### src/rtl/tileram_arbiter.sv
`default_nettype none
// ============================================================================
//  Module   : tileram_arbiter
//  Purpose  : Single-port slot arbiter for one CY6264 tile RAM. Video tile
//             fetches own any slot they request and complete with fixed
//             latency. CPU reads and writes use a req/ack handshake and fill
//             the slots that video leaves unused. One slot = one CLK_6M cycle.
//  Ports    : CLK_6M, rst (sync, active high)
//             vid_req/vid_addr -> vid_data/vid_valid   video fetch path
//             cpu_req/cpu_we/cpu_addr/cpu_wdata -> cpu_rdata/cpu_ack  CPU bus
//             sram_addr/ce_n/oe_n/we_n/dout/dout_en, sram_din  SRAM pins
//             cpu_starved  sticky starvation flag
//  Options  : TILERAM_ARB_STARVE_MON_EN  enables the CPU starvation monitor;
//             when undefined cpu_starved is tied low.
//  Revision : 1.0  initial release
// ============================================================================
module tileram_arbiter #(
  parameter int ADDR_WIDTH   = 13,
  parameter int DATA_WIDTH   = 8,
  parameter int STARVE_LIMIT = 16
) (
  input  logic                  CLK_6M,
  input  logic                  rst,
  input  logic                  vid_req,
  input  logic [ADDR_WIDTH-1:0] vid_addr,
  output logic [DATA_WIDTH-1:0] vid_data,
  output logic                  vid_valid,
  input  logic                  cpu_req,
  input  logic                  cpu_we,
  input  logic [ADDR_WIDTH-1:0] cpu_addr,
  input  logic [DATA_WIDTH-1:0] cpu_wdata,
  output logic [DATA_WIDTH-1:0] cpu_rdata,
  output logic                  cpu_ack,
  output logic [ADDR_WIDTH-1:0] sram_addr,
  output logic                  sram_ce_n,
  output logic                  sram_oe_n,
  output logic                  sram_we_n,
  output logic [DATA_WIDTH-1:0] sram_dout,
  output logic                  sram_dout_en,
  input  logic [DATA_WIDTH-1:0] sram_din,
  output logic                  cpu_starved
);

  typedef enum logic [1:0] {
    ST_IDLE   = 2'd0,
    ST_VID    = 2'd1,
    ST_CPU_RD = 2'd2,
    ST_CPU_WR = 2'd3
  } state_t;

  state_t                  r_state;
  state_t                  w_next;
  logic                    w_ack_now;

  logic [DATA_WIDTH-1:0]   r_vid_data;
  logic                    r_vid_valid;
  logic [DATA_WIDTH-1:0]   r_cpu_rdata;
  logic                    r_cpu_ack;
  logic [ADDR_WIDTH-1:0]   r_sram_addr;
  logic                    r_sram_ce_n;
  logic                    r_sram_oe_n;
  logic                    r_sram_we_n;
  logic [DATA_WIDTH-1:0]   r_sram_dout;
  logic                    r_sram_dout_en;

  // A CPU slot ending on this edge is acknowledged on this edge; that same
  // edge must not grant the CPU again, otherwise a request that is still held
  // when the ack appears would be serviced twice.
  assign w_ack_now = (r_state == ST_CPU_RD) || (r_state == ST_CPU_WR);

  always_comb begin
    w_next = ST_IDLE;
    if (vid_req)
      w_next = ST_VID;
    else if (cpu_req && !w_ack_now)
      w_next = cpu_we ? ST_CPU_WR : ST_CPU_RD;
  end

  always_ff @(posedge CLK_6M) begin
    if (rst) begin
      r_state        <= ST_IDLE;
      r_vid_data     <= '0;
      r_vid_valid    <= 1'b0;
      r_cpu_rdata    <= '0;
      r_cpu_ack      <= 1'b0;
      r_sram_addr    <= '0;
      r_sram_ce_n    <= 1'b1;
      r_sram_oe_n    <= 1'b1;
      r_sram_we_n    <= 1'b1;
      r_sram_dout    <= '0;
      r_sram_dout_en <= 1'b0;
    end else begin
      r_state <= w_next;

      // Exit actions of the slot that ends on this edge.
      r_vid_valid <= (r_state == ST_VID);
      if (r_state == ST_VID)
        r_vid_data <= sram_din;
      r_cpu_ack <= w_ack_now;
      if (r_state == ST_CPU_RD)
        r_cpu_rdata <= sram_din;

      // Entry actions of the slot that starts on this edge.
      case (w_next)
        ST_VID: begin
          r_sram_addr    <= vid_addr;
          r_sram_oe_n    <= 1'b0;
          r_sram_we_n    <= 1'b1;
          r_sram_dout_en <= 1'b0;
          r_sram_ce_n    <= 1'b0;
        end
        ST_CPU_RD: begin
          r_sram_addr    <= cpu_addr;
          r_sram_oe_n    <= 1'b0;
          r_sram_we_n    <= 1'b1;
          r_sram_dout_en <= 1'b0;
          r_sram_ce_n    <= 1'b0;
        end
        ST_CPU_WR: begin
          r_sram_addr    <= cpu_addr;
          r_sram_dout    <= cpu_wdata;
          r_sram_oe_n    <= 1'b1;
          r_sram_we_n    <= 1'b0;
          r_sram_dout_en <= 1'b1;
          r_sram_ce_n    <= 1'b0;
        end
        default: begin
          // Address and write data hold so the bus stays quiet when idle.
          r_sram_oe_n    <= 1'b1;
          r_sram_we_n    <= 1'b1;
          r_sram_dout_en <= 1'b0;
          r_sram_ce_n    <= 1'b1;
        end
      endcase
    end
  end

  assign vid_data     = r_vid_data;
  assign vid_valid    = r_vid_valid;
  assign cpu_rdata    = r_cpu_rdata;
  assign cpu_ack      = r_cpu_ack;
  assign sram_addr    = r_sram_addr;
  assign sram_ce_n    = r_sram_ce_n;
  assign sram_oe_n    = r_sram_oe_n;
  assign sram_we_n    = r_sram_we_n;
  assign sram_dout    = r_sram_dout;
  assign sram_dout_en = r_sram_dout_en;

`ifdef TILERAM_ARB_STARVE_MON_EN
  localparam int                 c_CNT_W    = $clog2(STARVE_LIMIT + 1);
  localparam logic [c_CNT_W-1:0] c_LIMIT    = c_CNT_W'(STARVE_LIMIT);
  localparam logic [c_CNT_W-1:0] c_LIMIT_M1 = c_CNT_W'(STARVE_LIMIT - 1);

  logic [c_CNT_W-1:0] r_starve_cnt;
  logic               r_starved;
  logic               w_denied;

  // A cycle counts as denied only when video takes a slot the CPU wanted;
  // the ack edge of a served access is not a denial.
  assign w_denied = cpu_req && vid_req && !w_ack_now;

  always_ff @(posedge CLK_6M) begin
    if (rst) begin
      r_starve_cnt <= '0;
      r_starved    <= 1'b0;
    end else begin
      if (!w_denied)
        r_starve_cnt <= '0;
      else if (r_starve_cnt != c_LIMIT)
        r_starve_cnt <= r_starve_cnt + 1'b1;
      if (w_denied && (r_starve_cnt >= c_LIMIT_M1))
        r_starved <= 1'b1;
    end
  end

  assign cpu_starved = r_starved;
`else
  logic w_unused_limit;
  assign w_unused_limit = (STARVE_LIMIT != 0);
  assign cpu_starved    = 1'b0;
`endif

endmodule
`default_nettype wire

### config.mk
export PLATFORM = ihp-sg13g2
export DESIGN_NAME = tileram_arbiter
export DESIGN_NICKNAME = d
export VERILOG_FILES = /design/src/rtl/tileram_arbiter.sv
export SDC_FILE = /design/constraint.sdc
export NUM_CORES = 1
export LEC_CHECK = 0
export BUFFER_PORTS_ARGS = -buffer_cell sg13g2_buf_2
export CAP_MARGIN = 0
export CORE_MARGIN = 25
export CORE_UTILIZATION = 45
export DETAILED_ROUTE_END_ITERATION = 12
export GPL_TIMING_DRIVEN = 0
export PLACE_DENSITY = 0.77
export SETUP_SLACK_MARGIN = 0.2
export SYNTH_ARGS = -nofsm -noshare
export SYNTH_HDL_FRONTEND = slang
export SYNTH_SLANG_ARGS = --single-unit
### constraint.sdc
create_clock -name CLK_6M -period 0.95 [get_ports CLK_6M]
set_input_delay 0.19 -clock CLK_6M [delete_from_list [all_inputs] [get_ports CLK_6M]]
set_output_delay 0.19 -clock CLK_6M [all_outputs]
set_load 0.005 [all_outputs]
### ihp-sg13g2_excerpts/config.mk
# From ihp-sg13g2/config.mk (excerpt)
# The design's config.mk overrides what is set with ?=.
export DONT_USE_CELLS += \
sg13g2_lgcp_1 \
sg13g2_sighold \
sg13g2_slgcp_1 \
sg13g2_dfrbp_2
export MIN_ROUTING_LAYER    ?= Metal2
export MAX_ROUTING_LAYER    ?= Metal5
### ihp-sg13g2_excerpts/tech.lef
# From ihp-sg13g2/lef/sg13g2_tech.lef (excerpt)
LAYER Metal1
  TYPE ROUTING ;
  DIRECTION HORIZONTAL ;
  PITCH 0.42 ;
  WIDTH 0.16 ;
END Metal1
LAYER Metal2
  TYPE ROUTING ;
  DIRECTION VERTICAL ;
  PITCH 0.48 ;
  WIDTH 0.20 ;
END Metal2
LAYER Metal3
  TYPE ROUTING ;
  DIRECTION HORIZONTAL ;
  PITCH 0.42 ;
  WIDTH 0.20 ;
END Metal3
LAYER Metal4
  TYPE ROUTING ;
  DIRECTION VERTICAL ;
  PITCH 0.48 ;
  WIDTH 0.20 ;
END Metal4
LAYER Metal5
  TYPE ROUTING ;
  DIRECTION HORIZONTAL ;
  PITCH 0.42 ;
  WIDTH 0.20 ;
END Metal5
# From ihp-sg13g2/lef/sg13g2_stdcell.lef (excerpt)
SITE CoreSite
  CLASS CORE ;
  SIZE 0.48 BY 3.78 ;
END CoreSite
### ihp-sg13g2_excerpts/setRC.tcl
# From ihp-sg13g2/setRC.tcl (excerpt)
# Resistance in kohm and capacitance in pF, per um of wire. Final timing uses extracted values instead.
set_layer_rc -layer Metal2 -resistance 2.53519E-03 -capacitance 1.69121E-04
set_layer_rc -layer Metal3 -resistance 1.54329E-03 -capacitance 1.82832E-04
set_layer_rc -layer Metal4 -resistance 6.31424E-04 -capacitance 1.66454E-04
set_layer_rc -layer Metal5 -resistance 6.84051E-04 -capacitance 8.57431E-05
set_wire_rc -signal -resistance 2.07259E-03 -capacitance 1.73072E-04
set_wire_rc -clock -resistance 2.48603E-03 -capacitance 1.44812E-04
### ihp-sg13g2_excerpts/cells.lib
/* Excerpt of the cell library that the flow read, with its values unchanged. Cells: for some kinds
   of gate, the type with the most instances after synthesis. Some cells of the worst setup path
   after layout are included. Some of that path's arcs have their delay table, with only the index
   points near the path's slews and loads. Where several tables fit an arc's edges, the slowest sets
   its delay; tables that set no delay on this path are left out. The other tables are samples, cut
   to their first index points. Other cells, attributes and tables are omitted. */
/* ihp-sg13g2/lib/sg13g2_stdcell_typ_1p20V_25C.lib */
library (sg13g2_stdcell_typ_1p20V_25C) {
  delay_model : table_lookup;
  capacitive_load_unit (1,pf);
  leakage_power_unit : "1pW";
  time_unit : "1ns";
  voltage_unit : "1V";
  nom_temperature : 25;
  nom_voltage : 1.2;
  operating_conditions (sg13g2_stdcell_typ_1p20V_25C) {
    process : 1;
    temperature : 25;
    voltage : 1.2;
  }
  power_lut_template (POWER_7x7ds1) {
    variable_1 : input_transition_time;
    variable_2 : total_output_net_capacitance;
  }
  lu_table_template (TIMING_DELAY_7x7ds1) {
    variable_1 : input_net_transition;
    variable_2 : total_output_net_capacitance;
  }
  power_lut_template (passive_POWER_7x1ds1) {
    variable_1 : input_transition_time;
  }
  cell (sg13g2_a21o_1) {
    area : 12.7008;
    pin (X) {
      direction : "output";
      function : "((A1*A2)+B1)";
      timing () {
        related_pin : "A1";
        timing_sense : positive_unate;
        timing_type : combinational;
        when : "!B1";
        cell_rise (TIMING_DELAY_7x7ds1) {
          index_1 ("0.0186, 0.0966");
          index_2 ("0.001, 0.0234");
          values ( \
            "0.0807687, 0.15146", \
            "0.116643, 0.187459" \
          );
        }
      }
    }
    pin (A1) {
      direction : "input";
      capacitance : 0.00271758;
      rise_capacitance : 0.00270998;
      fall_capacitance : 0.00272519;
    }
    pin (A2) {
      direction : "input";
      capacitance : 0.00280734;
      rise_capacitance : 0.00285139;
      fall_capacitance : 0.00276328;
    }
    pin (B1) {
      direction : "input";
      capacitance : 0.00263163;
      rise_capacitance : 0.00269596;
      fall_capacitance : 0.00256731;
    }
  }
  cell (sg13g2_a21oi_1) {
    area : 9.072;
    cell_leakage_power : 114.477;
    pin (Y) {
      direction : "output";
      function : "!((A1*A2)+B1)";
    }
    pin (A1) {
      direction : "input";
      capacitance : 0.00301392;
      rise_capacitance : 0.00298592;
      fall_capacitance : 0.00304192;
    }
    pin (A2) {
      direction : "input";
      capacitance : 0.00304949;
      rise_capacitance : 0.00309582;
      fall_capacitance : 0.00300316;
    }
    pin (B1) {
      direction : "input";
      capacitance : 0.00287829;
      rise_capacitance : 0.0029488;
      fall_capacitance : 0.00280779;
    }
  }
  cell (sg13g2_and3_1) {
    area : 12.7008;
    pin (X) {
      direction : "output";
      function : "(A*B*C)";
      timing () {
        related_pin : "B";
        timing_sense : positive_unate;
        timing_type : combinational;
        cell_rise (TIMING_DELAY_7x7ds1) {
          index_1 ("0.0186, 0.0966");
          index_2 ("0.001, 0.0234");
          values ( \
            "0.0991048, 0.174572", \
            "0.129781, 0.205969" \
          );
        }
      }
    }
    pin (A) {
      direction : "input";
      capacitance : 0.00253572;
      rise_capacitance : 0.0025286;
      fall_capacitance : 0.00254283;
    }
    pin (B) {
      direction : "input";
      capacitance : 0.00251441;
      rise_capacitance : 0.00255653;
      fall_capacitance : 0.00247229;
    }
    pin (C) {
      direction : "input";
      capacitance : 0.00252248;
      rise_capacitance : 0.00257661;
      fall_capacitance : 0.00246835;
    }
  }
  cell (sg13g2_buf_1) {
    area : 7.2576;
    cell_leakage_power : 110.317;
    pin (X) {
      direction : "output";
      function : "A";
    }
    pin (A) {
      direction : "input";
      capacitance : 0.00226339;
      rise_capacitance : 0.00229273;
      fall_capacitance : 0.00223405;
    }
  }
  cell (sg13g2_buf_16) {
    area : 45.36;
    pin (X) {
      direction : "output";
      function : "A";
      timing () {
        related_pin : "A";
        timing_sense : positive_unate;
        timing_type : combinational;
        cell_fall (TIMING_DELAY_7x7ds1) {
          index_1 ("0.0186, 0.0966");
          index_2 ("0.001, 0.3744, 0.624");
          values ( \
            "0.0631229, 0.12956, 0.165312", \
            "0.100157, 0.167888, 0.203552" \
          );
        }
      }
    }
    pin (A) {
      direction : "input";
      capacitance : 0.0170499;
      rise_capacitance : 0.0173358;
      fall_capacitance : 0.016764;
    }
  }
  cell (sg13g2_dfrbpq_1) {
    area : 48.9888;
    cell_leakage_power : 510.516;
    pin (Q) {
      direction : "output";
      function : "IQ";
    }
    pin (CLK) {
      direction : "input";
      capacitance : 0.00276968;
      rise_capacitance : 0.00296935;
      fall_capacitance : 0.00253673;
      internal_power () {
        rise_power (passive_POWER_7x1ds1) {
          index_1 ("0.0186, 0.0966, 0.174");
          values ( \
            "0.0110468, 0.0106605, 0.0106869" \
          );
        }
      }
    }
    pin (D) {
      direction : "input";
      capacitance : 0.00141962;
      rise_capacitance : 0.00140953;
      fall_capacitance : 0.00142972;
    }
    pin (RESET_B) {
      direction : "input";
      capacitance : 0.00508666;
      rise_capacitance : 0.00509659;
      fall_capacitance : 0.00507838;
    }
    ff (IQ,IQN) {
      clear : "RESET_B'";
      clocked_on : "CLK";
      next_state : "D";
    }
  }
  cell (sg13g2_dfrbpq_2) {
    area : 50.8032;
    pin (Q) {
      direction : "output";
      function : "IQ";
      timing () {
        related_pin : "CLK";
        timing_sense : non_unate;
        timing_type : rising_edge;
        cell_fall (TIMING_DELAY_7x7ds1) {
          index_1 ("0.0186, 0.0966");
          index_2 ("0.001, 0.0468");
          values ( \
            "0.166796, 0.229169", \
            "0.204373, 0.266674" \
          );
        }
      }
    }
    pin (CLK) {
      direction : "input";
      capacitance : 0.00277906;
      rise_capacitance : 0.00297907;
      fall_capacitance : 0.00254571;
    }
    pin (D) {
      direction : "input";
      capacitance : 0.00142328;
      rise_capacitance : 0.00141333;
      fall_capacitance : 0.00143324;
    }
    pin (RESET_B) {
      direction : "input";
      capacitance : 0.00513072;
      rise_capacitance : 0.00514108;
      fall_capacitance : 0.00512209;
    }
    ff (IQ,IQN) {
      clear : "RESET_B'";
      clocked_on : "CLK";
      next_state : "D";
    }
  }
  cell (sg13g2_nand2_1) {
    area : 7.2576;
    cell_leakage_power : 81.2456;
    pin (Y) {
      direction : "output";
      function : "!(A*B)";
      internal_power () {
        related_pin : "B";
        rise_power (POWER_7x7ds1) {
          index_1 ("0.0186, 0.0966");
          index_2 ("0.001, 0.0234");
          values ( \
            "0.00191815, 0.00206323", \
            "0.00176814, 0.00192937" \
          );
        }
      }
    }
    pin (A) {
      direction : "input";
      capacitance : 0.00288593;
      rise_capacitance : 0.00292764;
      fall_capacitance : 0.00284422;
    }
    pin (B) {
      direction : "input";
      capacitance : 0.00297812;
      rise_capacitance : 0.00309603;
      fall_capacitance : 0.0028602;
    }
  }
  cell (sg13g2_nor2b_2) {
    area : 12.7008;
    pin (Y) {
      direction : "output";
      function : "!(A+!B_N)";
      timing () {
        related_pin : "A";
        timing_sense : negative_unate;
        timing_type : combinational;
        cell_rise (TIMING_DELAY_7x7ds1) {
          index_1 ("0.0186, 0.0966");
          index_2 ("0.001, 0.0468, 0.078");
          values ( \
            "0.0307219, 0.166918, 0.257092", \
            "0.0513053, 0.202243, 0.292557" \
          );
        }
      }
    }
    pin (A) {
      direction : "input";
      capacitance : 0.00567165;
      rise_capacitance : 0.00582798;
      fall_capacitance : 0.00551533;
    }
    pin (B_N) {
      direction : "input";
      capacitance : 0.00268047;
      rise_capacitance : 0.00272502;
      fall_capacitance : 0.00263592;
    }
  }
  cell (sg13g2_nor3_1) {
    area : 9.072;
    cell_leakage_power : 95.0841;
    pin (Y) {
      direction : "output";
      function : "!(A+B+C)";
    }
    pin (A) {
      direction : "input";
      capacitance : 0.00301098;
      rise_capacitance : 0.00297013;
      fall_capacitance : 0.00305182;
    }
    pin (B) {
      direction : "input";
      capacitance : 0.00302226;
      rise_capacitance : 0.00301265;
      fall_capacitance : 0.00303188;
    }
    pin (C) {
      direction : "input";
      capacitance : 0.00289876;
      rise_capacitance : 0.00297618;
      fall_capacitance : 0.00282134;
    }
  }
}
Yosys cells after proc, flatten, opt, wreduce, memory -nomap -nowiden
Index checks and enable logic that the tools add are counted.

Div/mod/pow operators: 0. Shifts and indexed selects: 0. Reduce and logical (&&, ||, !) cells: 7. Multipliers: 0. $add $sub $neg: 0. Order comparisons: 0. Multiplexer cells: 8. Equal/unequal tests: 6. Bitwise operators: 0.

Operator list (number): $pmux W13 S2 (1); $eq A2 B2 Y1 const B (4); $mux W1 (5); $eq A2 B1 Y1 const B (2); $mux W2 (2); $reduce_or A2 Y1 (2); $reduce_or A3 Y1 (1); $reduce_bool A2 Y1 (1); $logic_and A1 B1 Y1 (1); $logic_not A1 Y1 (1); $logic_or A1 B1 Y1 (1).

Register bits after elaboration: 45. Input port bits: 47. Logic and storage cells: 32. Bits in latches: 0. RAM bits: 0. Output and inout bits: 44. Memories kept: 0. ROM bits: 0.

Logic depth before layout (Yosys ltp)
Depth in word-level cells: 9. Mapped depth: 6. Depth with buffers taken out: 3.

Least setup slack after synthesis
No wires, ideal clock.

Path kind: input to register. Start: input vid_req. End: register r_sram_dout[0], in the netlist sram_dout[0]. Required time: 0.834 ns. Path buffers: 3. Arrival: 0.698 ns. Stages: 6. Setup time: 0.116 ns. Slack: 0.136 ns. Path through: buf_8 > nor2b_2 > buf_8 > and3_1 > buf_8 > a21o_1.

Longest elaborated chain between the ends: 2.

Ends and longest elaborated chain: start: declaration (RTL line 24) `input logic vid_req,`; $mux W2 (RTL line 73) `if (vid_req)`; $eq A2 B2 Y1 (RTL line 104) `case (w_next)`; end signal: assignment (RTL line 121) `r_sram_dout <= cpu_wdata;`; end: declaration (RTL line 63) `logic [DATA_WIDTH-1:0] r_sram_dout;`.

Every way passes these cells. A chain may end at the register's enable or synchronous reset.

Final worst setup path
Start: register r_state[1]. End: register r_sram_dout[6], in the netlist sram_dout[6].

Longest elaborated chain between the ends: 7. Elaborated cells on any way between the ends: 8. Those cells by class: eq/ne (3); mux (2); reduce/logical (3).

Ends and longest elaborated chain: start: declaration (RTL line 51) `state_t r_state;`; start signal: assignment (RTL line 93) `r_state <= w_next;`; $eq A2 B2 Y1 (RTL line 69) `assign w_ack_now = (r_state == ST_CPU_RD) || (r_state == ST_CPU_WR);`; $logic_or A1 B1 Y1 * (RTL line 69); $logic_not A1 Y1 * (RTL line 75) `else if (cpu_req && !w_ack_now)`; $logic_and A1 B1 Y1 * (RTL line 75); $mux W2 * (RTL line 75); $mux W2 * (RTL line 73); $eq A2 B2 Y1 * (RTL line 104).

Mark *: on every way between the ends. The rest lies on a longest branch, timed or not.

Use of the excerpt's cells after synthesis
Cells by type: dfrbpq_1 (number 45, area of all instances 2204.5 um2); nand2_1 (number 33, area of all instances 239.5 um2); nor3_1 (number 26, area of all instances 235.9 um2); a21oi_1 (number 25, area of all instances 226.8 um2); buf_1 (number 9, area of all instances 65.3 um2); a21o_1 (number 8, area of all instances 101.6 um2); nor2b_2 (number 5, area of all instances 63.5 um2); and3_1 (number 1, area of all instances 12.7 um2); types not in the excerpt (12) (number 55, area of all instances 587.9 um2); all cells (number 207, area of all instances 3737.7 um2).

Worst setup path after layout, arc by arc
With extracted wires. A load is pins plus wire; the timer also models wire resistance, so a delay can differ from the table's value at that load.

Path kind: register to register. Clock arrival at the launching flip-flop: 0.2260 ns.

Arc by arc: dfrbpq_2 (pins CLK to Q, transitions rise to fall, input wire delay 0.0000 ns, slew at the input 0.0451 ns, output load 0.0089 pF, cell delay 0.1903 ns); buf_8 (pins A to X, transitions fall to fall, input wire delay 0.0000 ns, slew at the input 0.0276 ns, output load 0.0210 pF, cell delay 0.0744 ns); buf_16 (pins A to X, transitions fall to fall, input wire delay 0.0002 ns, slew at the input 0.0234 ns, output load 0.0262 pF, cell delay 0.0698 ns); nor2b_2 (pins A to Y, transitions fall to rise, input wire delay 0.0004 ns, slew at the input 0.0209 ns, output load 0.0102 pF, cell delay 0.0587 ns); buf_8 (pins A to X, transitions rise to rise, input wire delay 0.0001 ns, slew at the input 0.0585 ns, output load 0.0083 pF, cell delay 0.0781 ns); and3_1 (pins B to X, transitions rise to rise, input wire delay 0.0001 ns, slew at the input 0.0197 ns, output load 0.0096 pF, cell delay 0.1285 ns); buf_8 (pins A to X, transitions rise to rise, input wire delay 0.0000 ns, slew at the input 0.0563 ns, output load 0.0227 pF, cell delay 0.0826 ns); buf_16 (pins A to X, transitions rise to rise, input wire delay 0.0003 ns, slew at the input 0.0260 ns, output load 0.0376 pF, cell delay 0.0666 ns); a21o_1 (pins A1 to X, transitions rise to rise, input wire delay 0.0008 ns, slew at the input 0.0232 ns, output load 0.0056 pF, cell delay 0.0975 ns).

Arrival: 1.0746 ns. Required time: 1.0603 ns. Slack: -0.0143 ns.

==> results.cfg <==
[sta]
min_period_over_period_pct = 102
finalClockSkew_ns = 0.00360
rsz0062_at_grt = true
setup_viol = 7
worst_slew_pin_slew_ns = 0.246
fin_crit_ns = 0.964
max_freq_ghz = 1.04
setup_slack_ns = -0.0143
finalHoldViolations = 0
hold_ws_ns = 0.140
relSlewSlack_pct = 90.2
drv_fanout = 0
setup_tns_ns = -0.0246
final_max_slew_viol_count = 0

[drt]
wl_metal4_um = 96
routed_wl_mm = 9.99
post_drt_wl_per_cell_um = 26.0
drcViolationCount = 0
drtAntennaViolNets = 0
drt_iter0_drc = 114
firstDrtPassIters = 4
vias_per_cell = 4.96
route.metal3.wl_mm = 4.39
vias = 1906
drt-metal2-wl_mm = 5.51

[die]
core-area_um2 = 7850
die_h_um = 141
initial_utilization_pct = 47.6
io_pins = 91
dieWidth_um = 141
die_area_um2 = 19900
tapCellCount = 0
rows = 23

[synth]
muxShareOfSynthArea_pct = 0
synth_area_um2 = 3740
synthSimpleGateAreaFrac_pct = 25.5
seq_area_frac_synth_pct = 59.0
synth-compound-area-share_pct = 9.27
synthDistinctLibCells = 20
synthCells = 207
synth_comb_area_leader = simple AND/OR/NAND/NOR gates
synthXorXnorAreaFrac_pct = 0
syn_avg_cell_area_um2 = 18.1
synth-seq-cells = 45
yosys_warnings = 1

[clock_tree]
cts_tree = done
cts.sinks = 45
cts_max_level = 3
clk_latency_ns = 0.23
clk_pin_slew_ns = 0.05
root_buffer = buf_4
cts_buffers = 9
cts.path.max_buffers = 2

[pwr]
power_density_nw_per_um2 = 667
vdd_drop_max_v = 0.00829
p_leak_nw = 164
total_power_mw = 4.01

[worst_hold_path]
min_path_cells = 3
hp-class = in -> reg

[run]
drv_cap = 0

[worst_setup_path]
worstSetupPathType = reg -> reg
r2r_cells = 8
cp-end-kind = flop
startpoint_type = flop
crit_fanout = 8
arrival_ns = 1.07
required_ns = 1.06

[grt]
antenna_found_initial = 0
grt_start_max_net_pins = 9
grt_pass1_vias = 2101
grt_pass1_wl_mm = 14.7
overflow = 0
globalRouteTotalUtil_pct = 6.91

[final_layout]
fill_cells = 332
final_util_pct = 76.6
synthToLayoutAreaGrowth_pct = 60.8
layout_common_cells = buf_2 (92), tiehi (45), dfrbpq_1 (41)
layout_commonest_cell = buf_2
fin_nets = 430
antenna_cells = 0
fin_area_um2 = 6010
drive_gt1_share_pct = 50.5
stdcell_count = 384

[status]
violations = setup timing
status = finished with violations

[placed_design]
dp.cells = 354
numPortBuffers = 88
pre_cts_ws_ns = -0.261
dp_hpwl_mm = 7.46
place_area_um2 = 5010
gp_congestion = 0.565
-- synthesized netlist by cell type, drive strengths merged --
master	count	share of area, %
dfrbpq	45	59
nand2	33	6.4
nor3	26	6.3
a21oi	25	6.1
nor2b	19	5.1
buf	16	5.5
nor4	13	3.8
nand2b	11	2.8
a21o	8	2.7
nor2	4	0.78
inv	2	0.29
o21ai	2	0.49
and3	1	0.34
tiehi	1	0.19
tielo	1	0.19
-- final timing paths --
check	from	to	slack [ns]
setup / recovery	r_state[1]$_SDFF_PP0_	sram_dout[6]$_SDFFE_PP0P_	-0.01
setup reg to reg	r_state[1]$_SDFF_PP0_	sram_dout[6]$_SDFFE_PP0P_	-0.01
hold reg to reg	vid_data[7]$_SDFFE_PP0P_	vid_data[7]$_SDFFE_PP0P_	0.30
hold / removal	sram_din[1]	cpu_rdata[1]$_SDFFE_PP0P_	0.14
-- timing repair --
item / in CTS / in global routing
setup buffers: 16 / 2
pin swaps: 26 / 14
gates resized for setup: 68 / 36
setup endpoints to repair: 44 / 47
hold buffers: 0 / 0
-- sequential cells by signal, summed over array words and instances (netlist names) --
register      cells
sram_addr        13
cpu_rdata         8
sram_dout         8
vid_data          8
r_state           2
cpu_ack           1
sram_ce_n         1
sram_dout_en      1
sram_oe_n         1
sram_we_n         1
vid_valid         1
-- layout make-up --
| type | count | area, um2 | area share (%) |
|---|---|---|---|
| repair buffers | 121 | 1380 | 23.0 |
| clock inverters | 3 | 16.3 | 0.272 |
| flip-flops and latches | 45 | 2210 | 36.8 |
| inverters | 2 | 12.7 | 0.211 |
| plain buffers | 16 | 252 | 4.20 |
| tie cells | 46 | 334 | 5.56 |
| clock buffers | 9 | 131 | 2.17 |
| multi-input cells | 142 | 1670 | 27.8 |
-- cell families (layout without fill, tap and decap cells) --
kind of cell / Yosys count / after routing
DFF: 45 / 45
buffers and inverters: 18 / 151
other: 2 / 46
AOI/OAI and AO/OA: 35 / 35
and+or+nand+nor: 107 / 107
-- worst max-delay path, cell delays in order (launching register included) --
cell and delay (ns):
dfrbpq_2 0.19, buf_8 0.07, buf_16 0.07, nor2b_2 0.06, buf_8 0.08, and3_1 0.13, buf_8 0.08, buf_16 0.07
a21o_1 0.10
-- routing by layer --
metal / share of wire [%] / track usage (%) / vias up
Metal1: - / - / 1051
Metal2: 55 / 17.6 / 838
Metal3: 44 / 10.8 / 17
Metal4: 0.96 / 0 / 0
Metal5: 0 / 0 / -
-- where the power goes --
| group | switching, mW | total, mW | internal, mW |
|---|---|---|---|
| Combinational | 0.245 | 0.547 | 0.301 |
| Sequential | 0.0308 | 2.69 | 2.66 |
| Clock | 0.413 | 0.771 | 0.358 |
| Total | 0.689 | 4.01 | 3.32 |
No activity file was read; power rests on OpenSTA's default activity.
